This design was run with a modified .lib file in place of the original IHP SG13G2 PDK's. Gate delays, capacitances and power were changed (see the excerpt below), so these are not the results of the original IHP SG13G2. The PDK's .lef, .gds and wire RC files are unchanged.

[src/rtl/arb2to1_pkg.sv]
// arb2to1_pkg: shared state, grant and select encodings for the 2:1 stream arbiter and its mux stage
package arb2to1_pkg;
  typedef enum logic {EMPTY, FULL} state_t;
  typedef enum logic [1:0] {GRANT_NONE, GRANT_A, GRANT_B} grant_t;
  localparam logic SEL_A = 1'b1;
  localparam logic SEL_B = 1'b0;
endpackage

[src/rtl/arb2to1_stream_mux.sv]
// arb2to1_stream_mux: WIDTH-bit 2:1 selector, sel=SEL_A picks a, otherwise b
module arb2to1_stream_mux
  import arb2to1_pkg::*;
#(
  parameter int WIDTH = 8
) (
  input  logic             sel,
  input  logic [WIDTH-1:0] a,
  input  logic [WIDTH-1:0] b,
  output logic [WIDTH-1:0] y
);
  assign y = (sel == SEL_A) ? a : b;
endmodule

[src/rtl/arb2to1_stream.sv]
// arb2to1_stream: round-robin valid/ready arbiter of two streams into a single-entry output register.
// Define ARB2TO1_LOCK_EN to hold the grant on one source until its beat with last=1.
module arb2to1_stream
  import arb2to1_pkg::*;
#(
  parameter int WIDTH = 8
) (
  input  logic             clk,
  input  logic             rst,
  input  logic             a_valid,
  input  logic [WIDTH-1:0] a_data,
  output logic             a_ready,
  input  logic             b_valid,
  input  logic [WIDTH-1:0] b_data,
  output logic             b_ready,
`ifdef ARB2TO1_LOCK_EN
  input  logic             a_last,
  input  logic             b_last,
  output logic             out_last,
`endif
  output logic             out_valid,
  output logic [WIDTH-1:0] out_data,
  output logic             out_sel,
  input  logic             out_ready
);
  state_t           state_q, state_d;
  grant_t           grant;
  logic             last_grant_q, last_grant_d;
  logic             out_sel_q, out_sel_d;
  logic [WIDTH-1:0] out_data_q, out_data_d, mux_y;
  logic             load_en, xfer, sel;
`ifdef ARB2TO1_LOCK_EN
  logic             lock_q, lock_d, lock_src_q, lock_src_d, out_last_q, out_last_d, beat_last;
`endif

  arb2to1_stream_mux #(.WIDTH(WIDTH)) u_mux (
    .sel (sel),
    .a   (a_data),
    .b   (b_data),
    .y   (mux_y)
  );

  always_comb begin
    grant = (a_valid && b_valid) ? ((last_grant_q == SEL_B) ? GRANT_A : GRANT_B)
          : a_valid ? GRANT_A : b_valid ? GRANT_B : GRANT_NONE;
`ifdef ARB2TO1_LOCK_EN
    if (lock_q) grant = (lock_src_q == SEL_A) ? (a_valid ? GRANT_A : GRANT_NONE)
                                              : (b_valid ? GRANT_B : GRANT_NONE);
`endif
    load_en    = (state_q == EMPTY) || out_ready;
    xfer       = load_en && (grant != GRANT_NONE);
    sel        = (grant == GRANT_A) ? SEL_A : SEL_B;
    a_ready    = load_en && (grant == GRANT_A);
    b_ready    = load_en && (grant == GRANT_B);
    state_d    = xfer ? FULL : (out_ready ? EMPTY : state_q);
    out_data_d = xfer ? mux_y : out_data_q;
    out_sel_d  = xfer ? sel : out_sel_q;
`ifdef ARB2TO1_LOCK_EN
    beat_last    = (sel == SEL_A) ? a_last : b_last;
    lock_d       = xfer ? !beat_last : lock_q;
    lock_src_d   = xfer ? sel : lock_src_q;
    out_last_d   = xfer ? beat_last : out_last_q;
    // priority only moves once a whole packet has gone through
    last_grant_d = (xfer && beat_last) ? sel : last_grant_q;
`else
    last_grant_d = xfer ? sel : last_grant_q;
`endif
  end

  always_ff @(posedge clk or posedge rst) begin
    if (rst) begin
      state_q      <= EMPTY;
      out_data_q   <= '0;
      out_sel_q    <= SEL_B;
      last_grant_q <= SEL_B;
`ifdef ARB2TO1_LOCK_EN
      lock_q       <= 1'b0;
      lock_src_q   <= SEL_B;
      out_last_q   <= 1'b0;
`endif
    end else begin
      state_q      <= state_d;
      out_data_q   <= out_data_d;
      out_sel_q    <= out_sel_d;
      last_grant_q <= last_grant_d;
`ifdef ARB2TO1_LOCK_EN
      lock_q       <= lock_d;
      lock_src_q   <= lock_src_d;
      out_last_q   <= out_last_d;
`endif
    end
  end

  assign out_valid = (state_q == FULL);
  assign out_data  = out_data_q;
  assign out_sel   = out_sel_q;
`ifdef ARB2TO1_LOCK_EN
  assign out_last  = out_last_q;
`endif
endmodule
[config.mk]
export PLATFORM = ihp-sg13g2
export DESIGN_NAME = arb2to1_stream
export DESIGN_NICKNAME = d
export VERILOG_FILES = /design/src/rtl/arb2to1_pkg.sv /design/src/rtl/arb2to1_stream_mux.sv /design/src/rtl/arb2to1_stream.sv
export SDC_FILE = /design/constraint.sdc
export NUM_CORES = 1
export LEC_CHECK = 0
export ABC_AREA = 1
export BUFFER_PORTS_ARGS = -buffer_cell sg13g2_buf_2
export CAP_MARGIN = 0
export CORE_AREA = 30 30 93 96
export CTS_CLUSTER_SIZE = 7
export DETAILED_ROUTE_END_ITERATION = 8
export DIE_AREA = 0 0 123 126
export LIB_FILES = /design/modified/sg13g2_stdcell_typ_1p20V_25C.lib
export MAX_ROUTING_LAYER = Metal4
export RECOVER_POWER = 25
export SYNTH_ARGS = -nofsm -noshare
export SYNTH_HDL_FRONTEND = slang
export SYNTH_HIERARCHICAL = 1
export SYNTH_SLANG_ARGS = --single-unit
[constraint.sdc]
create_clock -name clk -period 1.7 [get_ports clk]
set_input_delay 0.255 -clock clk [delete_from_list [all_inputs] [get_ports clk]]
set_output_delay 0.255 -clock clk [all_outputs]
set_load 0.1 [all_outputs]
[ihp-sg13g2_excerpts/config.mk]
# Some lines of ihp-sg13g2/config.mk
# The design's config.mk overrides what is set with ?=.
export DONT_USE_CELLS += \
sg13g2_lgcp_1 \
sg13g2_sighold \
sg13g2_slgcp_1 \
sg13g2_dfrbp_2
export CORE_MARGIN ?= 17.5
export PLACE_DENSITY ?= 0.65
export MIN_ROUTING_LAYER    ?= Metal2
export MAX_ROUTING_LAYER    ?= Metal5
[ihp-sg13g2_excerpts/tech.lef]
# Some lines of ihp-sg13g2/lef/sg13g2_tech.lef
LAYER Metal2
  TYPE ROUTING ;
  DIRECTION VERTICAL ;
  PITCH 0.48 ;
  WIDTH 0.20 ;
END Metal2
LAYER Metal3
  TYPE ROUTING ;
  DIRECTION HORIZONTAL ;
  PITCH 0.42 ;
  WIDTH 0.20 ;
END Metal3
LAYER Metal4
  TYPE ROUTING ;
  DIRECTION VERTICAL ;
  PITCH 0.48 ;
  WIDTH 0.20 ;
END Metal4
LAYER Metal5
  TYPE ROUTING ;
  DIRECTION HORIZONTAL ;
  PITCH 0.42 ;
  WIDTH 0.20 ;
END Metal5
# Some lines of ihp-sg13g2/lef/sg13g2_stdcell.lef
SITE CoreSite
  CLASS CORE ;
  SIZE 0.48 BY 3.78 ;
END CoreSite
[ihp-sg13g2_excerpts/setRC.tcl]
# Some lines of ihp-sg13g2/setRC.tcl
# Resistance in kohm and capacitance in pF, per um of wire. Final timing uses extracted values instead.
set_layer_rc -layer Metal2 -resistance 2.53519E-03 -capacitance 1.69121E-04
set_layer_rc -layer Metal3 -resistance 1.54329E-03 -capacitance 1.82832E-04
set_layer_rc -layer Metal4 -resistance 6.31424E-04 -capacitance 1.66454E-04
set_layer_rc -layer Metal5 -resistance 6.84051E-04 -capacitance 8.57431E-05
set_wire_rc -signal -resistance 2.07259E-03 -capacitance 1.73072E-04
set_wire_rc -clock -resistance 2.48603E-03 -capacitance 1.44812E-04
[ihp-sg13g2_excerpts/modified/cells.lib]
/* Modified .lib (not the original IHP SG13G2 values) */
/* An excerpt, not the whole library; the values are the modified ones that the flow read. Cells:
   for some kinds of gate, the type with the most total area after synthesis of run 1. It also
   covers part of the worst setup path after layout of run 1. Delay tables are given for some arcs
   of that path, cut to the rows and columns near its slews and loads. Further tables are examples,
   with their first few index points only. Everything else is left out. */
/* /design/modified/sg13g2_stdcell_typ_1p20V_25C.lib (modified) */
library (sg13g2_stdcell_typ_1p20V_25C) {
  delay_model : table_lookup;
  capacitive_load_unit (1,pf);
  leakage_power_unit : "1pW";
  time_unit : "1ns";
  voltage_unit : "1V";
  nom_voltage : 1.2;
  power_lut_template (POWER_7x7ds1) {
    variable_1 : input_transition_time;
    variable_2 : total_output_net_capacitance;
  }
  lu_table_template (TIMING_DELAY_7x7ds1) {
    variable_1 : input_net_transition;
    variable_2 : total_output_net_capacitance;
  }
  power_lut_template (passive_POWER_7x1ds1) {
    variable_1 : input_transition_time;
  }
  cell (sg13g2_buf_2) {
    area : 9.072;
    pin (X) {
      direction : "output";
      function : "A";
      timing () {
        related_pin : "A";
        timing_sense : positive_unate;
        timing_type : combinational;
        cell_rise (TIMING_DELAY_7x7ds1) {
          index_1 ("0.0186, 0.0966");
          index_2 ("0.0468, 0.078, 0.1296");
          values ( \
            "0.10601, 0.142772, 0.203211", \
            "0.138367, 0.17509, 0.235486" \
          );
        }
      }
    }
    pin (A) {
      direction : "input";
      capacitance : 0.00251449;
    }
  }
  cell (sg13g2_buf_4) {
    area : 14.5152;
    cell_leakage_power : 330.607;
    pin (X) {
      direction : "output";
      function : "A";
      internal_power () {
        related_pin : "A";
        rise_power (POWER_7x7ds1) {
          index_1 ("0.0186, 0.0966");
          index_2 ("0.001, 0.0936");
          values ( \
            "0.0125569, 0.0137967", \
            "0.012373, 0.0132376" \
          );
        }
      }
    }
    pin (A) {
      direction : "input";
      capacitance : 0.00355406;
    }
  }
  cell (sg13g2_dfrbpq_1) {
    area : 48.9888;
    cell_leakage_power : 934.244;
    pin (Q) {
      direction : "output";
      function : "IQ";
      timing () {
        related_pin : "CLK";
        timing_sense : non_unate;
        timing_type : rising_edge;
        cell_rise (TIMING_DELAY_7x7ds1) {
          index_1 ("0.0186, 0.0966");
          index_2 ("0.001, 0.0234");
          values ( \
            "0.140681, 0.1994", \
            "0.174495, 0.233732" \
          );
        }
      }
    }
    pin (CLK) {
      direction : "input";
      capacitance : 0.00252041;
      internal_power () {
        rise_power (passive_POWER_7x1ds1) {
          index_1 ("0.0186, 0.0966, 0.174");
          values ( \
            "0.00983165, 0.00948784, 0.00951134" \
          );
        }
      }
    }
    pin (D) {
      direction : "input";
      capacitance : 0.00129185;
    }
    pin (RESET_B) {
      direction : "input";
      capacitance : 0.00462886;
    }
    ff (IQ,IQN) {
      clear : "RESET_B'";
      clocked_on : "CLK";
      next_state : "D";
    }
  }
  cell (sg13g2_inv_1) {
    area : 5.4432;
    cell_leakage_power : 81.9042;
    pin (Y) {
      direction : "output";
      function : "!(A)";
      timing () {
        related_pin : "A";
        timing_sense : negative_unate;
        timing_type : combinational;
        cell_fall (TIMING_DELAY_7x7ds1) {
          index_1 ("0.0186, 0.0966, 0.174");
          index_2 ("0.001, 0.0234, 0.039");
          values ( \
            "0.0192873, 0.0699838, 0.10341", \
            "0.0384937, 0.114314, 0.150818", \
            "0.0488946, 0.147338, 0.190287" \
          );
        }
      }
    }
    pin (A) {
      direction : "input";
      capacitance : 0.00189252;
    }
  }
  cell (sg13g2_nand2_1) {
    area : 7.2576;
    pin (Y) {
      direction : "output";
      function : "!(A*B)";
      timing () {
        related_pin : "A";
        timing_sense : negative_unate;
        timing_type : combinational;
        cell_rise (TIMING_DELAY_7x7ds1) {
          index_1 ("0.0186, 0.0966");
          index_2 ("0.001, 0.0234");
          values ( \
            "0.0161298, 0.0616708", \
            "0.031031, 0.0919542" \
          );
        }
      }
    }
    pin (A) {
      direction : "input";
      capacitance : 0.00190471;
    }
    pin (B) {
      direction : "input";
      capacitance : 0.00196556;
    }
  }
  cell (sg13g2_nand2_2) {
    area : 10.8864;
    cell_leakage_power : 239.287;
    pin (Y) {
      direction : "output";
      function : "!(A*B)";
      internal_power () {
        related_pin : "B";
        rise_power (POWER_7x7ds1) {
          index_1 ("0.0186, 0.0966");
          index_2 ("0.001, 0.0468");
          values ( \
            "0.00326196, 0.00354392", \
            "0.00302393, 0.00331175" \
          );
        }
      }
    }
    pin (A) {
      direction : "input";
      capacitance : 0.00369047;
    }
    pin (B) {
      direction : "input";
      capacitance : 0.00377067;
    }
  }
}
The following results are with the modified .lib, not the original.
# The excerpt's cells in the synthesized netlist of run 1
# lib_cell count area_um2
set synth_cell_usage {}
lappend synth_cell_usage {dfrbpq_1 10 489.9}
lappend synth_cell_usage {nand2_2 24 261.3}
lappend synth_cell_usage {nand2_1 23 166.9}
lappend synth_cell_usage {buf_4 2 29.0}
lappend synth_cell_usage {inv_1 4 21.8}
lappend synth_cell_usage {{other types (3)} 14 132.5}
lappend synth_cell_usage {{all cells} 77 1101.3}

# Slew, load and delay along the final worst setup path of run 1
# Extracted parasitics: loads include the wires, and delays are computed at the effective capacitance, not at the whole load.
dict set report layout_path_start {
  kind {flip-flop to output port}
  launch_clk_at_ns 0.1313
}
# lib_cell arc edge_in_out input_wire_delay_ns in_slew_ns load_cap_pF arc_delay_ns t_out_ns
set layout_arcs {}
lappend layout_arcs {dfrbpq_1 {CLK to Q} {rise to rise} 0.0000 0.0501 0.0136 0.1873 0.3186}
lappend layout_arcs {inv_1 {A to Y} {rise to fall} 0.0000 0.0573 0.0036 0.0362 0.3549}
lappend layout_arcs {nand2_1 {A to Y} {fall to rise} 0.0000 0.0238 0.0026 0.0204 0.3753}
lappend layout_arcs {nand3_1 {B to Y} {rise to fall} 0.0000 0.0174 0.0158 0.1009 0.4763}
lappend layout_arcs {inv_1 {A to Y} {fall to rise} 0.0002 0.1054 0.0034 0.0490 0.5254}
lappend layout_arcs {buf_2 {A to X} {rise to rise} 0.0000 0.0374 0.1069 0.1825 0.7080}
dict set report layout_path_end {
  arrival_ns 0.7108
  t_required_ns 1.4450
  setup_slack_ns 0.7342
}

The following results are with the modified .lib, not the original.
==> results.md, run 1 <==
- Status: finished clean
- Clock latency on the worst-skew pair: 130 ps
- Worst-case clock skew: 8.64 ps
- CP max-delay cell: dfrbpq_1
- Setup ws final: 734 ps
- Final period utilization: 0.568
- Least-Margin Pin Slew: 186 ps
- RSZ-0062 raised after global routing: no
- Leak: 242 nW
- Count of cell types in the netlist: 8
- Vias in the first global route: 666
- DRC: 0
- Final GP Congestion: 0.648
- DIE WIDTH: 123 um
- Fin nets: 137
- Post-CTS Hold Fix Bufs: 0
- Mapped Cells: 77
- Initial antenna violation count: 0
- Core Footprint: 0.00401 mm^2
- Clock root buffer master: buf_2
- Sum Neg Setup Slack: 0 ps
- Post-DRT Antenna Nets: 0
- Setup crit start kind: flop
- Routing usage on Metal4: 0
- Buffer and inverter count on the worst path: 3
- Crit path capture type: output port
- Worst path cell trace: inv_1 -> nand2_1 -> nand3_1 -> inv_1 -> buf_2
- Htree depth: 1
- Die extent in y: 126 um
- Num ports: 33
- Pin count of the biggest net entering global routing: 9
- Num CTS Buffers: 3
- CP max FO: 5
- Synth top area share: 0.445
- Worst-case hold path end point: out_data[1]$_DFFE_PP0P_
- Reg2Reg Setup Slack: 980 ps
- Warnings from Yosys: 4
- Pre-CTS setup slack: 761 ps
- Antenna Cells: 0
- Port Buf Inserts: 32
- Final HPWL DP: 2450 um
- Tmin final: 966 ps
- Gr usage total: 0.0364
- Initial core utilization: 0.275
- Synth Net Count: 98
- Overflow after GRT: 0
- Sequential area share after synthesis: 0.445
- Die Area: 0.0155 mm^2
- Clock Pin Slew Worst Setup and Hold Paths: 50 ps
- Metal3 usage: 0.0482
- Max Fclk: 1040 MHz
- Largest stage delay, worst path: 190 ps
- Drt pass-1 iters: 4
- Syn Area/Cell: 14.3 um^2
- Share of layout cells above drive strength 1: 0.535
- Max-fanout violation count: 0
- Cell family with most CP delay: buffers and inverters
- Utilization after layout: 0.353
- Non-filler cells, final: 114
- Drt wl/cell: 25.0 um
- Slew Limit Fails: 0
- WHS: 245 ps
- Post-cts resize count: 0
- Hold Vio Cnt, Final: 0
- Initial DRC Count: 27
- Post-CTS setup buffer count: 0
- Area growth syn-to-layout: 28.7%
- Vias per cell: 5.12
- Commonest non-fill, non-tap cell in the layout: buf_2
- Worst Hold Class: reg -> reg
- Top cells by area, synth: dfrbpq_1, nand2_2, nand2_1
- Post-synth top area cell: dfrbpq_1
- Filler cell count: 281
- Rows: 17
- Longest Clk Path Bufs: 2
- Via count: 584
- FF-to-FF End: out_data[1]$_DFFE_PP0P_
- Setup CP Type: reg -> out
- Setup violators final: 0
- HP Start: out_data[1]$_DFFE_PP0P_
- Worst IR Drop VDD: 7090 uV
- CP Data Required Time: 1440 ps
- Taps Inserted: 0
- Metal2 GRT Util: 0.0571
- Grt peak-use layer: Metal2
- Post-Synthesis Cell Area: 0.00110 mm^2
- Hold Crit Depth: 2
- R2R cell count: 7
- Max Cap Viol: 0
- Seq cells post-synth: 10
- Worst relative slew slack: 0.926
- Placed insts: 111
- CTS sink count: 10
- First-pass GRT wire length: 4240 um
- Critical Path Most Common Cell: inv_1
- Most frequent cells in the layout: buf_2, nand2_2, nand2_1, nand3_1, dfrbpq_1
- WP data arrival: 710 ps
- Post-Route WL: 2850 um
- Reg-to-Reg Start: last_grant_q$_DFFE_PP0P_
- TritonCTS clock tree: done
- PwrDens: 593 mW/mm^2
[power breakdown]
part | total, mW | switching [mW] | internal [mW]
combinational | 0.396 | 0.322 | 0.0741
sequential | 0.375 | 0.0186 | 0.357
clock | 0.0690 | 0.0442 | 0.0245
total | 0.840 | 0.385 | 0.455
[final cells by class]
type / instances / area, um^2 / area share
Multi-Input combinational cell: 58 / 528 / 0.373
Inverter: 7 / 52.6 / 0.0371
Clock buffer: 3 / 27.2 / 0.0192
Sequential cell: 10 / 490 / 0.346
Timing Repair Buffer: 36 / 319 / 0.225
[per-stage QoR]
step / cell area (um^2) / total power [mW]
floorplan: 1100 / 0.698
CTS: 1420 / 0.853
global placement: 1390 / 0.778
finish: 1420 / 0.840
detailed placement: 1390 / 0.783
global route: 1420 / 0.883
[synth_stat cells]
cell type   n
dfrbpq_1   10
buf_4       2
nand2_2    24
nand2_1    23
inv_1       4
nand3_1    11
inv_2       2
inv_8       1
[per-layer routing]
metal   wire length (um)  vias to the layer above  share of wire
Metal2              1300                      258           0.46
Metal5                 0                        -              0
Metal3              1510                        6           0.53
Metal1                 -                      320              -
Metal4                33                        0          0.012
[worst max path at each step]
stage | to | start | slack (ps) | depth (start not counted)
final | b_ready | last_grant_q$_DFFE_PP0P_ | 730 | 5
after global routing | b_ready | last_grant_q$_DFFE_PP0P_ | 670 | 5
after CTS | b_ready | last_grant_q$_DFFE_PP0P_ | 730 | 5
after detailed placement | a_ready | b_valid | 760 | 5
after global placement | a_ready | out_ready | 790 | 6
after floorplan | b_ready | last_grant_q$_DFFE_PP0P_ | 520 | 5
[tightest hold or removal path, delay by kind of cell, from the launching register on]
family	cells	cell delay, ps
flip-flops	1	160
AND/OR/NAND/NOR	2	60
[flip-flops by register name (all words and copies together) (netlist names)]
| register | count |
|---|---|
| out_valid | 1 |
| out_data | 8 |
| last_grant_q | 1 |
[kinds of logic after synthesis]
family,Yosys count,synth area share
buffers and inverters,9,0.0758
AND/OR/NAND/NOR,58,0.479
flip-flops,10,0.445
(Power assumes the default switching activity.)
==> run 2: changes to the inputs <==
- clock period: 1.7 -> 0.87 ns (I/O delays scaled with it)
The following results are with the modified .lib, not the original.
==> run 2 against run 1 <==
Against the previous run: hold slack worse by 87 ps; utilization up 0.68 points; critical path type unchanged; power up 98%; clock power up 110%; sequential power up 98%; routed wire length up 4.3%; register-to-register slack worse by 820 ps; non-clock buffer count up 2; global-route usage up 0.099 points; largest cell class unchanged; die area unchanged; combinational power up 97%.
==> results.md, run 2 (synthesis gave the netlist of run 1 again) <==
- Share of layout cells above drive strength 1: 0.556
- Vias in the first global route: 649
- Drt wl/cell: 25.4 um
- Longest Clk Path Bufs: 2
- Antenna Cells: 0
- Pin count of the biggest net entering global routing: 9
- DIE WIDTH: 123 um
- Tmin final: 780 ps
- Worst IR Drop VDD: 6910 uV
- Setup violators final: 0
- Initial antenna violation count: 0
- Post-CTS Hold Fix Bufs: 0
- Max Fclk: 1280 MHz
- First-pass GRT wire length: 4400 um
- Rows: 17
- Final period utilization: 0.897
- Via count: 587
- Hold Vio Cnt, Final: 0
- Status: finished clean
- Num CTS Buffers: 3
- Vias per cell: 5.02
- Hold Crit Depth: 5
- R2R cell count: 8
- DRC: 0
- Post-DRT Antenna Nets: 0
- Post-CTS setup buffer count: 0
- Most frequent cells in the layout: buf_2, nand2_2, nand2_1, nand3_1, dfrbpq_1
- Least-Margin Pin Slew: 188 ps
- Leak: 237 nW
- Drt pass-1 iters: 4
- RSZ-0062 raised after global routing: no
- Area growth syn-to-layout: 31.1%
- Die extent in y: 126 um
- P_sw: 0.763 mW
- CP Data Required Time: 740 ps
- CTS sink count: 10
- Max Cap Viol: 0
- Setup CP Type: reg -> out
- Seq pwr share: 0.445
- Sum Neg Setup Slack: 0 ps
- Setup crit start kind: flop
- PwrDens: 1150 mW/mm^2
- Max-fanout violation count: 0
- Max FFs per register: 8
- Clock root buffer master: buf_2
- Initial DRC Count: 22
- Gr usage total: 0.0374
- Final HPWL DP: 2590 um
- Worst Hold Class: in -> reg
- Slew Limit Fails: 0
- Switch share: 0.458
- Htree depth: 1
- Worst relative slew slack: 0.925
- Core Footprint: 0.00401 mm^2
- Post-Route WL: 2970 um
- Overflow after GRT: 0
- Combinational power share: 0.470
- Num ports: 33
- Taps Inserted: 0
- Fin nets: 139
- Clock Pin Slew Worst Setup and Hold Paths: 50 ps
- Post-cts resize count: 0
- Power share of the clock group: 0.085
- Utilization after layout: 0.360
- Final GP Congestion: 0.646
- Filler cell count: 290
- Initial core utilization: 0.275
- Clock latency on the worst-skew pair: 130 ps
- TritonCTS clock tree: done
- Crit path capture type: output port
- Worst-case clock skew: 3.50 ps
- Commonest non-fill, non-tap cell in the layout: buf_2
- WP data arrival: 650 ps
- Port Buf Inserts: 32
- CP max FO: 4
- Die Area: 0.0155 mm^2
- Cell Int Power: 0.901 mW
run 2: layer usage:
metal   GRT usage  wire [um]
Metal5          -          0
Metal3     0.0538       1700
Metal4          0          5
Metal2     0.0529       1270
run 2: worst max-delay path, cell delays in order, from the launching register on:
cell,delay [ps]
dfrbpq_2,180
inv_2,20
nand2_1,20
nand3_1,80
inv_2,40
buf_2,180
run 2: power by group through the flow:
stage          combinational [mW]  clock (mW)  sequential, mW
6_report                    0.781       0.142           0.741
3_3_place_gp                0.787           0           0.747
3_5_place_dp                0.793           0           0.749
4_1_cts                     0.795       0.150           0.743
5_1_grt                     0.829       0.167           0.751
2_1_floorplan               0.194           0            1.17
run 2: cell type report:
cell class,count,area (um^2),area share
multi-input cells,58,528,0.366
clock inverters,1,5.44,0.00377
repair buffers,38,334,0.231
clock buffers,3,27.2,0.0188
flip-flops and latches,10,494,0.342
inverters,7,56.2,0.0389
run 2: final timing paths:
kind / end / from / slack [ps]
max: b_ready / last_grant_q$_DFFE_PP0P_ / 90
min in group asynchronous: out_data[2]$_DFFE_PP0P_ / rst / 290
min reg2reg: out_data[0]$_DFFE_PP0P_ / out_data[0]$_DFFE_PP0P_ / 250
max in group asynchronous: out_valid$_DFFE_PP0P_ / rst / 430
min: out_data[2]$_DFFE_PP0P_ / b_data[2] / 160
max reg2reg: out_data[6]$_DFFE_PP0P_ / last_grant_q$_DFFE_PP0P_ / 160
run 2: per-stage QoR:
stage               setup WS (ps)  hold slack (ps)  power [mW]  cells  area (um^2)
CTS                          74.8              156        1.69    117         1440
detailed placement            152              237        1.54    113         1410
global route                 47.1              153        1.75    117         1440
finish                       89.6              159        1.66    117         1440
global placement              172              235        1.53    113         1410
floorplan                    2.97              229        1.37     77         1110
==> run 3: changes to the inputs <==
- PLACE_DENSITY: unset -> 0.53
The following results are with the modified .lib, not the original.
==> run 3 against run 2 <==
Against the previous run: routed wire length fell by 3.1%; clock power rose by 5%; global-route usage shrank 0.099 points; clock-buffer cell count is the same; clock skew grew 3.8 ps; maximum frequency is 2.9% lower.
==> results.md, run 3 (synthesis gave the netlist of run 1 again) <==
- DRT Metal2 WL: 1450 um
- Max FFs per register: 8
- Share of layout cells above drive strength 1: 0.565
- Setup violators final: 0
- Area growth syn-to-layout: 30.3%
- Pin count of the biggest net entering global routing: 9
- Setup CP Type: reg -> out
- Post-Route WL: 2880 um
- Worst relative slew slack: 0.926
- Crit path capture type: output port
- Post-CTS setup buffer count: 0
- CP Data Required Time: 740 ps
- Rows: 17
- Metal3 routed WL: 1410 um
- Via count: 568
- Die Area: 0.0155 mm^2
- Fin nets: 137
- RSZ-0062 raised after global routing: no
- Initial DRC Count: 16
- Filler cell count: 280
- HP Start: b_data[2]
- Post-DRT Antenna Nets: 0
- WP data arrival: 670 ps
- Worst IR Drop VDD: 6700 uV
- Drt wl/cell: 25.0 um
- Port Buf Inserts: 32
- Tmin final: 804 ps
- Detailed-routed wire length on Metal4: 17 um
- Leak: 240 nW
- Utilization after layout: 0.358
- DIE WIDTH: 123 um
- Longest Clk Path Bufs: 2
- Least-Margin Pin Slew: 184 ps
- Gr usage total: 0.0364
- CTS sink count: 10
- Most frequent cells in the layout: buf_2, nand2_2, nand2_1, nand3_1, dfrbpq_1
- Max-fanout violation count: 0
- Setup crit start kind: flop
- Initial core utilization: 0.275
- Commonest non-fill, non-tap cell in the layout: buf_2
- Core Footprint: 0.00401 mm^2
- Worst Hold Class: in -> reg
- Critical path origin: last_grant_q$_DFFE_PP0P_
- Sum Neg Setup Slack: 0 ps
- Max Fclk: 1240 MHz
- Die extent in y: 126 um
- PwrDens: 1150 mW/mm^2
- Final period utilization: 0.924
- Slew Limit Fails: 0
- Reg-to-Reg Start: last_grant_q$_DFFE_PP0P_
- Clock root buffer master: buf_2
- Drt pass-1 iters: 3
- Num CTS Buffers: 3
- DRC: 0
- Taps Inserted: 0
- Antenna Cells: 0
- First-pass GRT wire length: 4260 um
- Initial antenna violation count: 0
- Htree depth: 1
- Final HPWL DP: 2450 um
- Num ports: 33
- Hold Vio Cnt, Final: 0
- Worst-case clock skew: 7.34 ps
- TritonCTS clock tree: done
- Overflow after GRT: 0
- Clock Pin Slew Worst Setup and Hold Paths: 50 ps
- Clock latency on the worst-skew pair: 140 ps
- Final GP Congestion: 0.687
- Max Cap Viol: 0
- Vias per cell: 4.94
- Status: finished clean
- CP max FO: 5
- Vias in the first global route: 663
[run 3: per-layer routing]
layer | global-route usage | part of all wire
Metal4 | 0 | 0.0059
Metal5 | - | 0
Metal2 | 0.0601 | 0.50
Metal3 | 0.0459 | 0.49
[run 3: final timing paths]
kind                                                 end  slack (ps)  cells past startpoint
max in group asynchronous       last_grant_q$_DFFE_PP0P_         410                      3
worst min-delay path             out_data[2]$_DFFE_PP0P_         150                      5
min in group asynchronous        out_data[0]$_DFFE_PP0P_         240                      2
worst max register to register   out_data[5]$_DFFE_PP0P_         190                      8
worst min register to register   out_data[4]$_DFFE_PP0P_         250                      2
worst max-delay path                             a_ready          70                      4
[run 3: what timing repair did]
action	in CTS	in global routing
gates resized for setup	0	1
hold buffers	0	0
endpoints found under the setup margin	0	1
[run 3: metrics by stage]
step | std cells | worst slack, ps | hold WS [ps] | area [um^2] | power, mW
6_report | 115 | 66.1 | 154 | 1440 | 1.66
5_1_grt | 115 | 7.84 | 143 | 1440 | 1.75
4_1_cts | 115 | 33.2 | 149 | 1430 | 1.68
3_5_place_dp | 111 | 177 | 234 | 1400 | 1.53
3_3_place_gp | 111 | 182 | 232 | 1400 | 1.53
2_1_floorplan | 77 | 2.97 | 229 | 1110 | 1.37
[run 3: worst max-delay path, cell delays in order, from the launching register on]
cell and delay [ps]:
dfrbpq_2 180, nand2_1 30, nand3_1 110, inv_1 50
buf_2 180
[run 3: layout make-up]
class / count / area [um^2] / share of cell area
repair buffers: 36 / 325 / 0.226
multi-input cells: 58 / 528 / 0.368
clock buffers: 3 / 27.2 / 0.0190
inverters: 7 / 56.2 / 0.0392
flip-flops and latches: 10 / 494 / 0.344
clock inverters: 1 / 5.44 / 0.00379
[run 3: power by group]
group          internal, mW  switching (mW)  total, mW
registers             0.700          0.0357      0.736
clock network        0.0520          0.0964      0.149
logic                 0.148           0.625      0.773
total                 0.900           0.757       1.66
